### src/rtl/vector_fus_wb_arbiter.sv
// Lane write-back stage: per-FU result FIFOs, a round-robin arbiter and a
// registered output slot that drives one VRF write port with req/gnt.
// A done pulse is raised per instruction ID once its last element is granted.
module vector_fus_wb_arbiter #(
  parameter int unsigned NrFUs     = 2,
  parameter int unsigned BufDepth  = 2,
  parameter int unsigned DataWidth = 64,
  parameter int unsigned AddrWidth = 10,
  parameter int unsigned NrVInsn   = 8,
  localparam int unsigned IdWidth  = $clog2(NrVInsn),
  localparam int unsigned SrcWidth = $clog2(NrFUs),
  localparam int unsigned BeWidth  = DataWidth / 8
) (
  input  logic                           clk_i,
  input  logic                           rst_i,
  input  logic [NrFUs-1:0]               fu_valid_i,
  output logic [NrFUs-1:0]               fu_ready_o,
  input  logic [NrFUs*IdWidth-1:0]       fu_id_i,
  input  logic [NrFUs*AddrWidth-1:0]     fu_addr_i,
  input  logic [NrFUs*DataWidth-1:0]     fu_wdata_i,
  input  logic [NrFUs*BeWidth-1:0]       fu_be_i,
  input  logic [NrFUs-1:0]               fu_last_i,
  output logic                           wb_req_o,
  output logic [IdWidth-1:0]             wb_id_o,
  output logic [AddrWidth-1:0]           wb_addr_o,
  output logic [DataWidth-1:0]           wb_wdata_o,
  output logic [BeWidth-1:0]             wb_be_o,
  output logic [SrcWidth-1:0]            wb_src_o,
  input  logic                           wb_gnt_i,
  output logic [NrVInsn-1:0]             vinsn_done_o,
  output logic                           busy_o
);

  localparam int unsigned PtrWidth = $clog2(BufDepth);

  typedef logic [PtrWidth:0] cnt_t;

  typedef struct packed {
    logic [IdWidth-1:0]   id;
    logic [AddrWidth-1:0] addr;
    logic [DataWidth-1:0] wdata;
    logic [BeWidth-1:0]   be;
    logic                 last;
  } entry_t;

  entry_t              in_entry   [NrFUs];
  entry_t              fifo_mem_q [NrFUs][BufDepth];
  logic [PtrWidth-1:0] wptr_q     [NrFUs];
  logic [PtrWidth-1:0] rptr_q     [NrFUs];
  cnt_t                cnt_q      [NrFUs];

  logic [NrFUs-1:0]    nonempty;
  logic [NrFUs-1:0]    push;
  logic [NrFUs-1:0]    pop;

  logic                slot_valid_q;
  entry_t              slot_q;
  entry_t              head;
  logic [SrcWidth-1:0] src_q;
  logic [SrcWidth-1:0] rr_q;
  logic [SrcWidth-1:0] rr_d;
  logic [SrcWidth-1:0] winner;
  logic [SrcWidth-1:0] cand;
  logic                found;
  logic                load;
  logic [NrVInsn-1:0]  done_q;
  logic [NrVInsn-1:0]  done_d;

  // The slot refills whenever it is empty or its current write is accepted.
  assign load = !slot_valid_q || wb_gnt_i;

  // Per-channel unpacking and handshake; ready depends only on occupancy.
  for (genvar g = 0; g < NrFUs; g++) begin : g_ch
    assign in_entry[g]   = {fu_id_i[g*IdWidth +: IdWidth],
                            fu_addr_i[g*AddrWidth +: AddrWidth],
                            fu_wdata_i[g*DataWidth +: DataWidth],
                            fu_be_i[g*BeWidth +: BeWidth],
                            fu_last_i[g]};
    assign nonempty[g]   = (cnt_q[g] != '0);
    assign fu_ready_o[g] = (cnt_q[g] != cnt_t'(BufDepth));
    assign push[g]       = fu_valid_i[g] && fu_ready_o[g];
    assign pop[g]        = load && found && (winner == SrcWidth'(g));
  end

  // Round-robin pick: first non-empty channel at or after the pointer.
  always_comb begin
    found  = 1'b0;
    winner = '0;
    cand   = '0;
    for (int k = 0; k < NrFUs; k++) begin
      cand = SrcWidth'((int'(rr_q) + k) % int'(NrFUs));
      if (!found && nonempty[cand]) begin
        found  = 1'b1;
        winner = cand;
      end
    end
    rr_d = (winner == SrcWidth'(NrFUs - 1)) ? '0 : winner + SrcWidth'(1);
  end

  assign head = fifo_mem_q[winner][rptr_q[winner]];

  // Done pulse for the instruction whose last element is granted this cycle.
  always_comb begin
    done_d = '0;
    if (slot_valid_q && wb_gnt_i && slot_q.last) done_d[slot_q.id] = 1'b1;
  end

  // FIFO pointers and occupancy; simultaneous push/pop leaves the count unchanged.
  always_ff @(posedge clk_i or posedge rst_i) begin
    if (rst_i) begin
      for (int i = 0; i < NrFUs; i++) begin
        cnt_q[i]  <= '0;
        wptr_q[i] <= '0;
        rptr_q[i] <= '0;
      end
    end else begin
      for (int i = 0; i < NrFUs; i++) begin
        if (push[i]) wptr_q[i] <= wptr_q[i] + PtrWidth'(1);
        if (pop[i])  rptr_q[i] <= rptr_q[i] + PtrWidth'(1);
        cnt_q[i] <= cnt_q[i] + cnt_t'(push[i]) - cnt_t'(pop[i]);
      end
    end
  end

  // FIFO storage; contents are qualified by the counters, so no reset needed.
  always_ff @(posedge clk_i) begin
    for (int i = 0; i < NrFUs; i++) begin
      if (push[i]) fifo_mem_q[i][wptr_q[i]] <= in_entry[i];
    end
  end

  // Output slot, arbitration pointer and done register.
  always_ff @(posedge clk_i or posedge rst_i) begin
    if (rst_i) begin
      slot_valid_q <= 1'b0;
      slot_q       <= '0;
      src_q        <= '0;
      rr_q         <= '0;
      done_q       <= '0;
    end else begin
      done_q <= done_d;
      if (load) begin
        slot_valid_q <= found;
        if (found) begin
          slot_q <= head;
          src_q  <= winner;
          rr_q   <= rr_d;
        end
      end
    end
  end

  assign wb_req_o     = slot_valid_q;
  assign wb_id_o      = slot_q.id;
  assign wb_addr_o    = slot_q.addr;
  assign wb_wdata_o   = slot_q.wdata;
  assign wb_be_o      = slot_q.be;
  assign wb_src_o     = src_q;
  assign vinsn_done_o = done_q;
  assign busy_o       = (|nonempty) | slot_valid_q;

endmodule
### config.mk
export PLATFORM = ihp-sg13g2
export DESIGN_NAME = vector_fus_wb_arbiter
export DESIGN_NICKNAME = d
export VERILOG_FILES = /design/src/rtl/vector_fus_wb_arbiter.sv
export SDC_FILE = /design/constraint.sdc
export NUM_CORES = 1
export LEC_CHECK = 0
export ABC_AREA = 1
export BUFFER_PORTS_ARGS = -buffer_cell sg13g2_buf_2
export CAP_MARGIN = 20
export CORE_MARGIN = 22
export CORE_UTILIZATION = 54
export CTS_BUF_LIST = sg13g2_buf_8
export DETAILED_ROUTE_END_ITERATION = 7
export PLACE_DENSITY = 0.8
export SKIP_CTS_REPAIR_TIMING = 1
export SLEW_MARGIN = 20
export SYNTH_ARGS = -nofsm -noshare
export SYNTH_HDL_FRONTEND = slang
export SYNTH_SLANG_ARGS = --single-unit
### constraint.sdc
create_clock -name clk_i -period 2.7 [get_ports clk_i]
set_input_delay 0.54 -clock clk_i [delete_from_list [all_inputs] [get_ports clk_i]]
set_output_delay 0.54 -clock clk_i [all_outputs]
set_load 0.005 [all_outputs]
==> results.md, run 1 <==
* Vias in the first global route at 18550
* Sw Share at 31.8%
* Simple-Gate Fraction of Synth Area at 22.4%
* Mean Syn Cell Area at 15.4 um2
* YS warnings at 1
* Worst hold start: fifo_mem_q[1][30]
* WP buf/inv at 5
* Worst-path clk slew at 0.03 ns
* Final Util at 61.8%
* Failing checks: fanout limit
* TritonRoute pass-1 iters at 5
* Number of antenna violations at the first check in global routing at 0
* Routed via count at 17832
* Max-fanout violation count at 1
* Slowest CP cell: dfrbpq_1
* Die W at 323 um
* Worst-case reg-to-reg path depth at 15
* Post-synthesis mux area share at 0%
* Final wirelength at 81700 um
* DR DRC count at 0
* Number of max-cap violations at 0
* Core area at 0.0770 mm2
* Clock skew at 0.00985 ns
* Final setup vio count at 0
* WS Path Type: reg2reg
* Compound-gate portion of the synthesized area at 11.2%
* Initial Util at 54.7%
* Fin nets at 3624
* H-tree depth at 4
* Num Clock Sinks at 449
* Area growth syn-to-layout at 13.0%
* Status: finished with violations
* Hold path cells at 2
* Largest net degree at the start of global routing at 17
* Crit path launch type: flop
* Die Ht at 323 um
* Main combinational cell family by area after synthesis: simple AND/OR/NAND/NOR gates
* Fraction of layout instances using a drive strength above 1 at 22.8%
* Pleak at 2100 nW
* Pint at 19.3 mW
* Fmax at 0.526 GHz
* Num rows at 73
* IO Port Bufs at 274
* Ant. Diodes at 0
* Tcrit/Tclk final at 70.4%
* CTS tree: done
* Max-slew headroom at the worst pin at 84.3%
* Worst hold slack at 0.287 ns
* Minimum clock period after layout at 1.90 ns
* Clk buf depth at 3
* Fin. Hold Viols at 0
* Via/cell ratio at 5.16
* FF+latch count, synth at 449
* Switching power at 9.00 mW
* Final ANT Viol Nets at 0
* PD cells at 595 mW/mm2
* Arrival @ worst endpoint at 2.12 ns
* Post-synthesis sequential area ratio at 52.2%
* Initial DRC count at 813
* Slew Limit Fails at 0
* Max incr delay on CP at 0.22 ns
* WP data required at 2.92 ns
* Max FO, Critical Path at 8
* Placed Instances at 3371
* Max IR drop VDD at 0.0224 V
* Setup TNS at 0 ns
* TAP cells at 0
* Cell count after synthesis at 2742
* Comb pwr share at 35.3%
* TritonCTS Buffers at 74
* Worst r2r src: cnt_q[2]
* R2R setup slack at 0.80 ns
* GPL Wtd Cong at 0.533
* XOR/XNOR Fraction of Synth Area at 0.379%
* GRT Overall Usage at 10.1%
* Die area at 0.105 mm2
* Routed WL per cell at 23.7 um
* Syn Std Cell Area at 0.0421 mm2
* Post-Layout Cell Count at 3454
* Endpoint class of the critical path: flop
* Ports at 275
* Worst-path cell chain: inv_2, nand2_2, nand2_2, nand2_2, nand2_2, nand2_2, buf_2, buf_1, buf_1, buf_1, nand2_1, nand2_1, nand2_1, nand2_1, nand2_1
* Cell variety after synth at 22
* Worst-skew pair later-pin latency at 0.34 ns
* Part of the power in registers at 50.8%
* Worst-Margin Slew at 0.394 ns
* Reg2Reg Capture Point: wb_wdata_o[17]
* Root Buffer: buf_8
* RSZ-0062 raised after global routing: false
* GRT overflow at 0
* DP HPWL at 65800 um
* Crit path max-delay family: buffers and inverters
* First-pass GRT wire length at 125000 um
* Clk pwr share at 13.8%
* Hold Path Class: reg2reg
* Hold Path End: fifo_mem_q[1][30]
[cell families after synthesis]
kind of cell / after synthesis
simple gates: 1071
buf+inv: 691
compound gates: 519
flops: 449
xor+xnor: 11
other cells: 1
[stage by stage]
stage | power (mW) | setup WS [ns] | area, um2
3_5_place_dp | 24.4 | 0.739 | 45700
6_report | 28.3 | 0.801 | 47600
2_1_floorplan | 22.8 | 0.147 | 44600
3_3_place_gp | 24.0 | 0.771 | 45700
4_1_cts | 28.4 | 0.793 | 47600
5_1_grt | 30.0 | 0.633 | 47600
[worst register-to-register path, stage by stage, from the launching register on]
cell      delay (ns)
dfrbpq_1        0.22
inv_2           0.06
nand2_2         0.05
nand2_2         0.07
nand2_2         0.12
nand2_2         0.07
nand2_2         0.13
buf_2           0.21
buf_1           0.21
buf_1           0.18
buf_1           0.18
nand2_1         0.08
nand2_1         0.05
nand2_1         0.06
nand2_1         0.04
nand2_1         0.06
[area by class of cell]
type | count | area (um2)
clock buffer | 81 | 1910
sequential | 449 | 22000
tie | 344 | 2500
timing repair buffer | 531 | 4400
multi-input combinational | 1601 | 14300
inverter | 446 | 2440
clock inverter | 2 | 23.6
fill | 4062 | 29400
[flip-flops by register name, indices dropped and copies added (netlist names)]
name	count
wb_addr_o	10
wb_req_o	1
wb_id_o	3
slot_q	1
wb_src_o	1
vinsn_done_o	8
wptr_q	2
fifo_mem_q	344
rr_q	1
cnt_q	4
rptr_q	2
wb_wdata_o	64
wb_be_o	8
[worst max-delay path by stage]
stage	from	cells after the start	end	slack (ns)
detailed placement	fu_valid_i[1]	8	fifo_mem_q[1][164]	0.74
finish	cnt_q[2]	15	wb_wdata_o[17]	0.80
floorplan	rst_i	1	cnt_q[0]	0.15
CTS	cnt_q[2]	15	wb_wdata_o[17]	0.79
global placement	fu_valid_i[0]	8	fifo_mem_q[0][83]	0.77
global route	cnt_q[2]	15	wb_wdata_o[17]	0.63
[cells in the final DEF (no fill, tap or decap), types with 4 or more instances in the layout]
cell type / instances
nand2_1: 557
dfrbpq_1: 449
inv_1: 442
nand2_2: 409
o21ai_1: 345
tiehi: 344
buf_2: 286
buf_1: 241
a21oi_1: 173
nand2b_1: 90
buf_8: 81
xnor2_1: 11
nor3_1: 8
inv_2: 4
buf_4: 4
[cell usage after synthesis]
cell type / number / area, um2
inv_2: 4 / 29.0
dfrbpq_1: 449 / 22000
buf_2: 23 / 209
nand4_1: 2 / 21.8
nand2_1: 557 / 4040
nor2_2: 2 / 21.8
buf_8: 46 / 1090
a21oi_1: 173 / 1570
inv_1: 441 / 2400
o21ai_1: 345 / 3130
nand2_2: 409 / 4450
tiehi: 1 / 7.26
buf_16: 12 / 544
nand2b_1: 90 / 816
buf_4: 46 / 668
nor2_1: 1 / 7.26
nand3_1: 2 / 18.1
buf_1: 118 / 856
a21o_1: 1 / 12.7
xnor2_1: 11 / 160
nor3_1: 8 / 72.6
inv_4: 1 / 10.9
[power by group through the flow]
stage	Sequential [mW]	Combinational (mW)	Clock, mW
after floorplan	14.1	8.79	0
after global placement	14.4	9.58	0
after detailed placement	14.5	9.96	0
after CTS	14.4	10.0	3.95
after global routing	14.6	11.2	4.18
final	14.4	10.0	3.92
[per-layer routing]
| layer | track usage (%) | part of all wire (%) | routed length (um) | vias to the layer above |
|---|---|---|---|---|
| Metal1 | - | - | - | 9661 |
| Metal2 | 25.3 | 54 | 43800 | 7832 |
| Metal3 | 15.9 | 43 | 35500 | 335 |
| Metal4 | 0.169 | 2.9 | 2380 | 4 |
| Metal5 | 0 | 0.0086 | 7 | - |
Power figures use the tool's default switching activity.
==> run 2: changes to the inputs <==
Settings changed: CORE_UTILIZATION 54 to 60, PLACE_DENSITY 0.8 to 0.84.
Clock period 2.7 ns to 1.8 ns, I/O delays scaled along.
==> results.md, run 2 (synthesis results as in run 1) <==
* Status: finished with violations (unchanged)
* Failing checks: fanout limit (unchanged)
* Post-route setup slack at 0.193 ns (was 0.801 ns)
* Via/cell ratio at 5.22 (was 5.16)
* GRT overflow at 0 (unchanged)
* RSZ-0062 raised after global routing: false (unchanged)
* Final setup vio count at 0 (unchanged)
* Root Buffer: buf_8 (unchanged)
* IO Port Bufs at 274 (unchanged)
* Final Util at 69.5% (was 61.8%)
* PD cells at 891 mW/mm2 (was 595 mW/mm2)
* WS Path Type: reg2reg (unchanged)
* Vias in the first global route at 18635 (was 18550)
* Num rows at 69 (was 73)
* Pre-CTS WS at 0.123 ns (was 0.739 ns)
* Clock skew at 0.0112 ns (was 0.00985 ns)
* TritonRoute pass-1 iters at 5 (unchanged)
* Worst-path clk slew at 0.03 ns (about the same)
* DP HPWL at 64800 um (was 65800 um)
* Slowest CP cell: buf_1 (was dfrbpq_1)
* Worst-path cell chain: inv_2, nand2_2, nand2_2, nand2_2, nand2_2, nand2_2, buf_4, buf_1, buf_1, nand2b_1, nand2_1, nand2_2, nand2_2, nand2_2 (was inv_2, nand2_2, nand2_2, nand2_2, nand2_2, nand2_2, buf_2, buf_1, buf_1, buf_1, nand2_1, nand2_1, nand2_1, nand2_1, nand2_1)
* Die W at 309 um (was 323 um)
* Worst path most repeated cell: nand2_2
* GPL Wtd Cong at 0.541 (was 0.533)
* Grt peak-use layer: Metal2 (unchanged)
* Num Clock Sinks at 449 (unchanged)
* Hold Path Class: in2reg (was reg2reg)
* Pleak at 1620 nW (was 2100 nW)
* WP data required at 2.02 ns (was 2.92 ns)
* Clk buf depth at 3 (unchanged)
* Number of antenna violations at the first check in global routing at 0 (unchanged)
* Most common cell after layout, fill and taps aside: nand2_1 (unchanged)
* Number of max-cap violations at 0 (unchanged)
* GRT Overall Usage at 11.0% (was 10.1%)
* Max IR drop VDD at 0.0217 V (was 0.0224 V)
* Fraction of layout instances using a drive strength above 1 at 23.7% (was 22.8%)
* Max FO, Critical Path at 8 (unchanged)
* Final wirelength at 80700 um (was 81700 um)
* Worst-Margin Slew at 0.403 ns (was 0.394 ns)
* Die area at 0.0955 mm2 (was 0.105 mm2)
* Routed WL per cell at 23.3 um (was 23.7 um)
* Max-fanout violation count at 1 (unchanged)
* Ant. Diodes at 0 (unchanged)
* Fin. Hold Viols at 0 (unchanged)
* CTS tree: done (unchanged)
* Metal4 Use GR at 0.140% (was 0.169%)
* Tcrit/Tclk final at 89.3% (was 70.4%)
* Core area at 0.0690 mm2 (was 0.0770 mm2)
* Max-slew headroom at the worst pin at 83.9% (was 84.3%)
* Leading cell types in the layout, fill and taps excluded: nand2_1 (557), dfrbpq_1 (449), inv_1 (441), nand2_2 (409), o21ai_1 (345) (was nand2_1 (557), dfrbpq_1 (449), inv_1 (442), nand2_2 (409), o21ai_1 (345))
* Power Total at 42.7 mW (was 28.3 mW)
* Grt Metal2 use at 28.1% (was 25.3%)
* Fmax at 0.622 GHz (was 0.526 GHz)
* Metal3 Resource Use GR at 17.0% (was 15.9%)
* Area growth syn-to-layout at 13.8% (was 13.0%)
* TAP cells at 0 (unchanged)
* Setup TNS at 0 ns (unchanged)
* Ports at 275 (unchanged)
* Fin nets at 3641 (was 3624)
* Slew Limit Fails at 0 (unchanged)
* Largest net degree at the start of global routing at 17 (unchanged)
* DR DRC count at 0 (unchanged)
* TritonCTS Buffers at 74 (unchanged)
* Initial Util at 61.1% (was 54.7%)
* Routed via count at 18109 (was 17832)
* Final ANT Viol Nets at 0 (unchanged)
* Minimum clock period after layout at 1.61 ns (was 1.90 ns)
* Endpoint class of the critical path: flop (unchanged)
* Worst-skew pair later-pin latency at 0.35 ns (was 0.34 ns)
* First-pass GRT wire length at 125000 um (about the same)
* Max reg flops at 344 (unchanged)
* H-tree depth at 4 (unchanged)
* Max incr delay on CP at 0.24 ns (was 0.22 ns)
* Arrival @ worst endpoint at 1.83 ns (was 2.12 ns)
* Initial DRC count at 947 (was 813)
* Crit path launch type: flop (unchanged)
* Die Ht at 309 um (was 323 um)
* Worst hold slack at 0.209 ns (was 0.287 ns)
==> run 2: changes by cell type in the layout (fill, tap and decap cells not counted), sizes merged <==
cell / previous run / this run
buf: 612 / 629
==> run 2: final cells by class <==
| cell class | instances | area (um2) |
|---|---|---|
| timing repair buffer | 548 | 4740 |
| inverter | 446 | 2440 |
| sequential | 449 | 22000 |
| clock inverter | 2 | 23.6 |
| clock buffer | 81 | 1910 |
| multi-input combinational | 1601 | 14300 |
| tie | 344 | 2500 |
| fill | 3246 | 21000 |
==> run 2: through the flow <==
stage / instances / area (um2)
6_report: 3471 / 47900
3_5_place_dp: 3388 / 46000
3_3_place_gp: 3388 / 46000
2_1_floorplan: 3085 / 44600
5_1_grt: 3471 / 47900
4_1_cts: 3471 / 47900
==> run 2: worst paths after layout <==
path	from	to	slack [ns]	depth (start not counted)
max	cnt_q[2]	wb_wdata_o[30]	0.19	14
min	fu_wdata_i[40]	fifo_mem_q[0][135]	0.21	3
max reg2reg	cnt_q[2]	wb_wdata_o[30]	0.19	14
min reg2reg	fifo_mem_q[1][19]	fifo_mem_q[1][19]	0.29	2
max in group asynchronous	rst_i	wb_addr_o[5]	0.95	4
min in group asynchronous	rst_i	wb_wdata_o[58]	0.35	2
==> run 2: routing by layer <==
| layer | wire, um | part of all wire (%) |
|---|---|---|
| Metal2 | 43600 | 54 |
| Metal3 | 34600 | 43 |
| Metal4 | 2550 | 3.2 |
| Metal5 | 12 | 0.015 |
==> run 2: report_power, final <==
part / internal (mW) / switching (mW)
registers: 20.0 / 1.56
logic: 5.89 / 9.41
clock network: 3.32 / 2.54
total: 29.2 / 13.5
==> run 2: critical path: cells and delay by family (launching register included) <==
family	cells	cell delay [ns]
AND/OR/NAND/NOR	10	0.67
buffers and inverters	4	0.61
flip-flops	1	0.21
==> run 3: changes to the inputs <==
Settings changed: CORE_UTILIZATION 60 to 39, PLACE_DENSITY 0.84 to unset.
==> results.md, run 3 (synthesis results as in run 1) <==
* Status: finished with violations (unchanged)
* Failing checks: fanout limit (unchanged)
* Via/cell ratio at 4.97 (was 5.22)
* Ports at 275 (unchanged)
* Max reg flops at 344 (unchanged)
* Pleak at 3870 nW (was 1620 nW)
* Routed via count at 17301 (was 18109)
* GPL Wtd Cong at 0.530 (was 0.541)
* Max-slew headroom at the worst pin at 90.0% (was 83.9%)
* Core area at 0.107 mm2 (was 0.0690 mm2)
* Vias in the first global route at 18612 (was 18635)
* Die W at 373 um (was 309 um)
* Max FO, Critical Path at 7 (was 8)
* Metal2 WL at 44200 um (was 43600 um)
* GRT overflow at 0 (unchanged)
* CTS tree: done (unchanged)
* First-pass GRT wire length at 127000 um (was 125000 um)
* RSZ-0062 raised after global routing: false (unchanged)
* Max IR drop VDD at 0.0439 V (was 0.0217 V)
* Worst-skew pair later-pin latency at 0.38 ns (was 0.35 ns)
* Post-Layout Cell Count at 3484 (was 3471)
* Clock skew at 0.0223 ns (was 0.0112 ns)
* DP HPWL at 67800 um (was 64800 um)
* TAP cells at 0 (unchanged)
* Max-fanout violation count at 1 (unchanged)
* Filler cell count at 6666 (was 3246)
* Root Buffer: buf_8 (unchanged)
* Multi-input combinational cell area at 0.0143 mm2 (unchanged)
* FF+latch area at 0.0220 mm2 (unchanged)
* Endpoint class of the critical path: flop (unchanged)
* Worst-Margin Slew at 0.250 ns (was 0.403 ns)
* Number of antenna violations at the first check in global routing at 0 (unchanged)
* Reg2Reg Capture Point: wb_wdata_o[52] (was wb_wdata_o[30])
* Hold Path End: fifo_mem_q[0][119] (was fifo_mem_q[0][135])
* Final wirelength at 84300 um (was 80700 um)
* Slew Limit Fails at 0 (unchanged)
* Initial Util at 39.5% (was 61.1%)
* Leading cell types in the layout, fill and taps excluded: nand2_1 (557), dfrbpq_1 (449), inv_1 (443), nand2_2 (409), o21ai_1 (345) (was nand2_1 (557), dfrbpq_1 (449), inv_1 (441), nand2_2 (409), o21ai_1 (345))
* Largest net degree at the start of global routing at 17 (unchanged)
* Worst hold start: fu_wdata_i[24] (was fu_wdata_i[40])
* Fraction of layout instances using a drive strength above 1 at 23.7% (about the same)
* WP data required at 2.06 ns (was 2.02 ns)
* Wire length on Metal3 at 39400 um (was 34600 um)
* Final setup vio count at 0 (unchanged)
* Die Ht at 373 um (was 309 um)
* Worst r2r src: cnt_q[2] (unchanged)
* Num rows at 86 (was 69)
* Routed WL per cell at 24.2 um (was 23.3 um)
* DR DRC count at 0 (unchanged)
* Minimum clock period after layout at 1.50 ns (was 1.61 ns)
* Fin. Hold Viols at 0 (unchanged)
* Hold Path Class: in2reg (unchanged)
* Clk buf depth at 3 (unchanged)
* Worst hold slack at 0.170 ns (was 0.209 ns)
* GRT Overall Usage at 7.96% (was 11.0%)
* Crit path launch type: flop (unchanged)
* TritonCTS Buffers at 74 (unchanged)
* Tcrit/Tclk final at 83.4% (was 89.3%)
* PD cells at 891 mW/mm2 (about the same)
* H-tree depth at 4 (unchanged)
* Placed Instances at 3399 (was 3388)
* Fmax at 0.666 GHz (was 0.622 GHz)
* Arrival @ worst endpoint at 1.76 ns (was 1.83 ns)
* Metal4 wire length at 625 um (was 2550 um)
* Final ANT Viol Nets at 0 (unchanged)
* Fin nets at 3652 (was 3641)
* Worst-path clk slew at 0.03 ns (about the same)
* Worst-case reg-to-reg path depth at 14 (unchanged)
* IO Port Bufs at 274 (unchanged)
* Initial DRC count at 624 (was 947)
* Num Clock Sinks at 449 (unchanged)
* TritonRoute pass-1 iters at 4 (was 5)
* R2R setup slack at 0.30 ns (was 0.19 ns)
* Die area at 0.139 mm2 (was 0.0955 mm2)
* Area growth syn-to-layout at 14.2% (was 13.8%)
* Hold path cells at 3 (unchanged)
* Setup TNS at 0 ns (unchanged)
* Number of max-cap violations at 0 (unchanged)
* Ant. Diodes at 0 (unchanged)
* Most common cell after layout, fill and taps aside: nand2_1 (unchanged)
* WS Path Type: reg2reg (unchanged)
run 3: changes by cell type in the layout (fill, tap and decap cells not counted):
| cell | delta |
|---|---|
| inv_1 | +2 |
| inv_4 | +1 |
| buf_4 | -8 |
| buf_2 | +3 |
| buf_1 | +8 |
| buf_8 | +8 |
| inv_8 | -1 |
run 3: power by group:
group          switching [mW]  internal (mW)
combinational            9.43           6.07
sequential               1.43           20.0
clock                    2.61           3.32
run 3: cell type report:
| class | instances | area share, % |
|---|---|---|
| clock buffers | 81 | 3.97 |
| clock inverters | 4 | 0.0566 |
| inverters | 446 | 5.08 |
| multi-input cells | 1601 | 29.8 |
| flip-flops and latches | 449 | 45.7 |
| tie cells | 344 | 5.19 |
| repair buffers | 559 | 10.2 |
run 3: worst max path at each step:
stage / from / end / cells after the start
4_1_cts: cnt_q[2] / wb_wdata_o[58] / 14
6_report: cnt_q[2] / wb_wdata_o[52] / 14
5_1_grt: cnt_q[2] / wb_wdata_o[9] / 14
3_3_place_gp: wb_gnt_i / wb_wdata_o[27] / 8
2_1_floorplan: rst_i / cnt_q[0] / 1
3_5_place_dp: wb_gnt_i / wb_wdata_o[22] / 8
run 3: critical path, cell delays in order (launching register included):
cell,delay (ns)
dfrbpq_1,0.22
inv_2,0.06
nand2_2,0.05
nand2_2,0.06
nand2_2,0.09
nand2_2,0.06
nand2_2,0.06
buf_8,0.10
buf_1,0.17
buf_1,0.26
nand2_2,0.09
nand2_2,0.04
nand2_2,0.06
nand2_2,0.04
nand2_2,0.04
run 3: layer usage:
layer | track usage [%] | vias up | share of wire, %
Metal2 | 18.5 | 7457 | 52
Metal3 | 13.8 | 111 | 47
Metal5 | 0 | - | 0.074
Metal1 | - | 9727 | -
Metal4 | 0 | 6 | 0.74
run 3: metrics by stage:
step	area (um2)	total power, mW	utilization [%]	setup slack [ns]
after floorplan	44600	34.3	-	0.313
after global placement	46200	36.9	43.2	0.221
after detailed placement	46200	37.2	43.2	0.184
after CTS	48100	43.2	45.1	0.273
after global routing	48100	45.8	45.1	0.153
final	48100	42.8	45.1	0.299
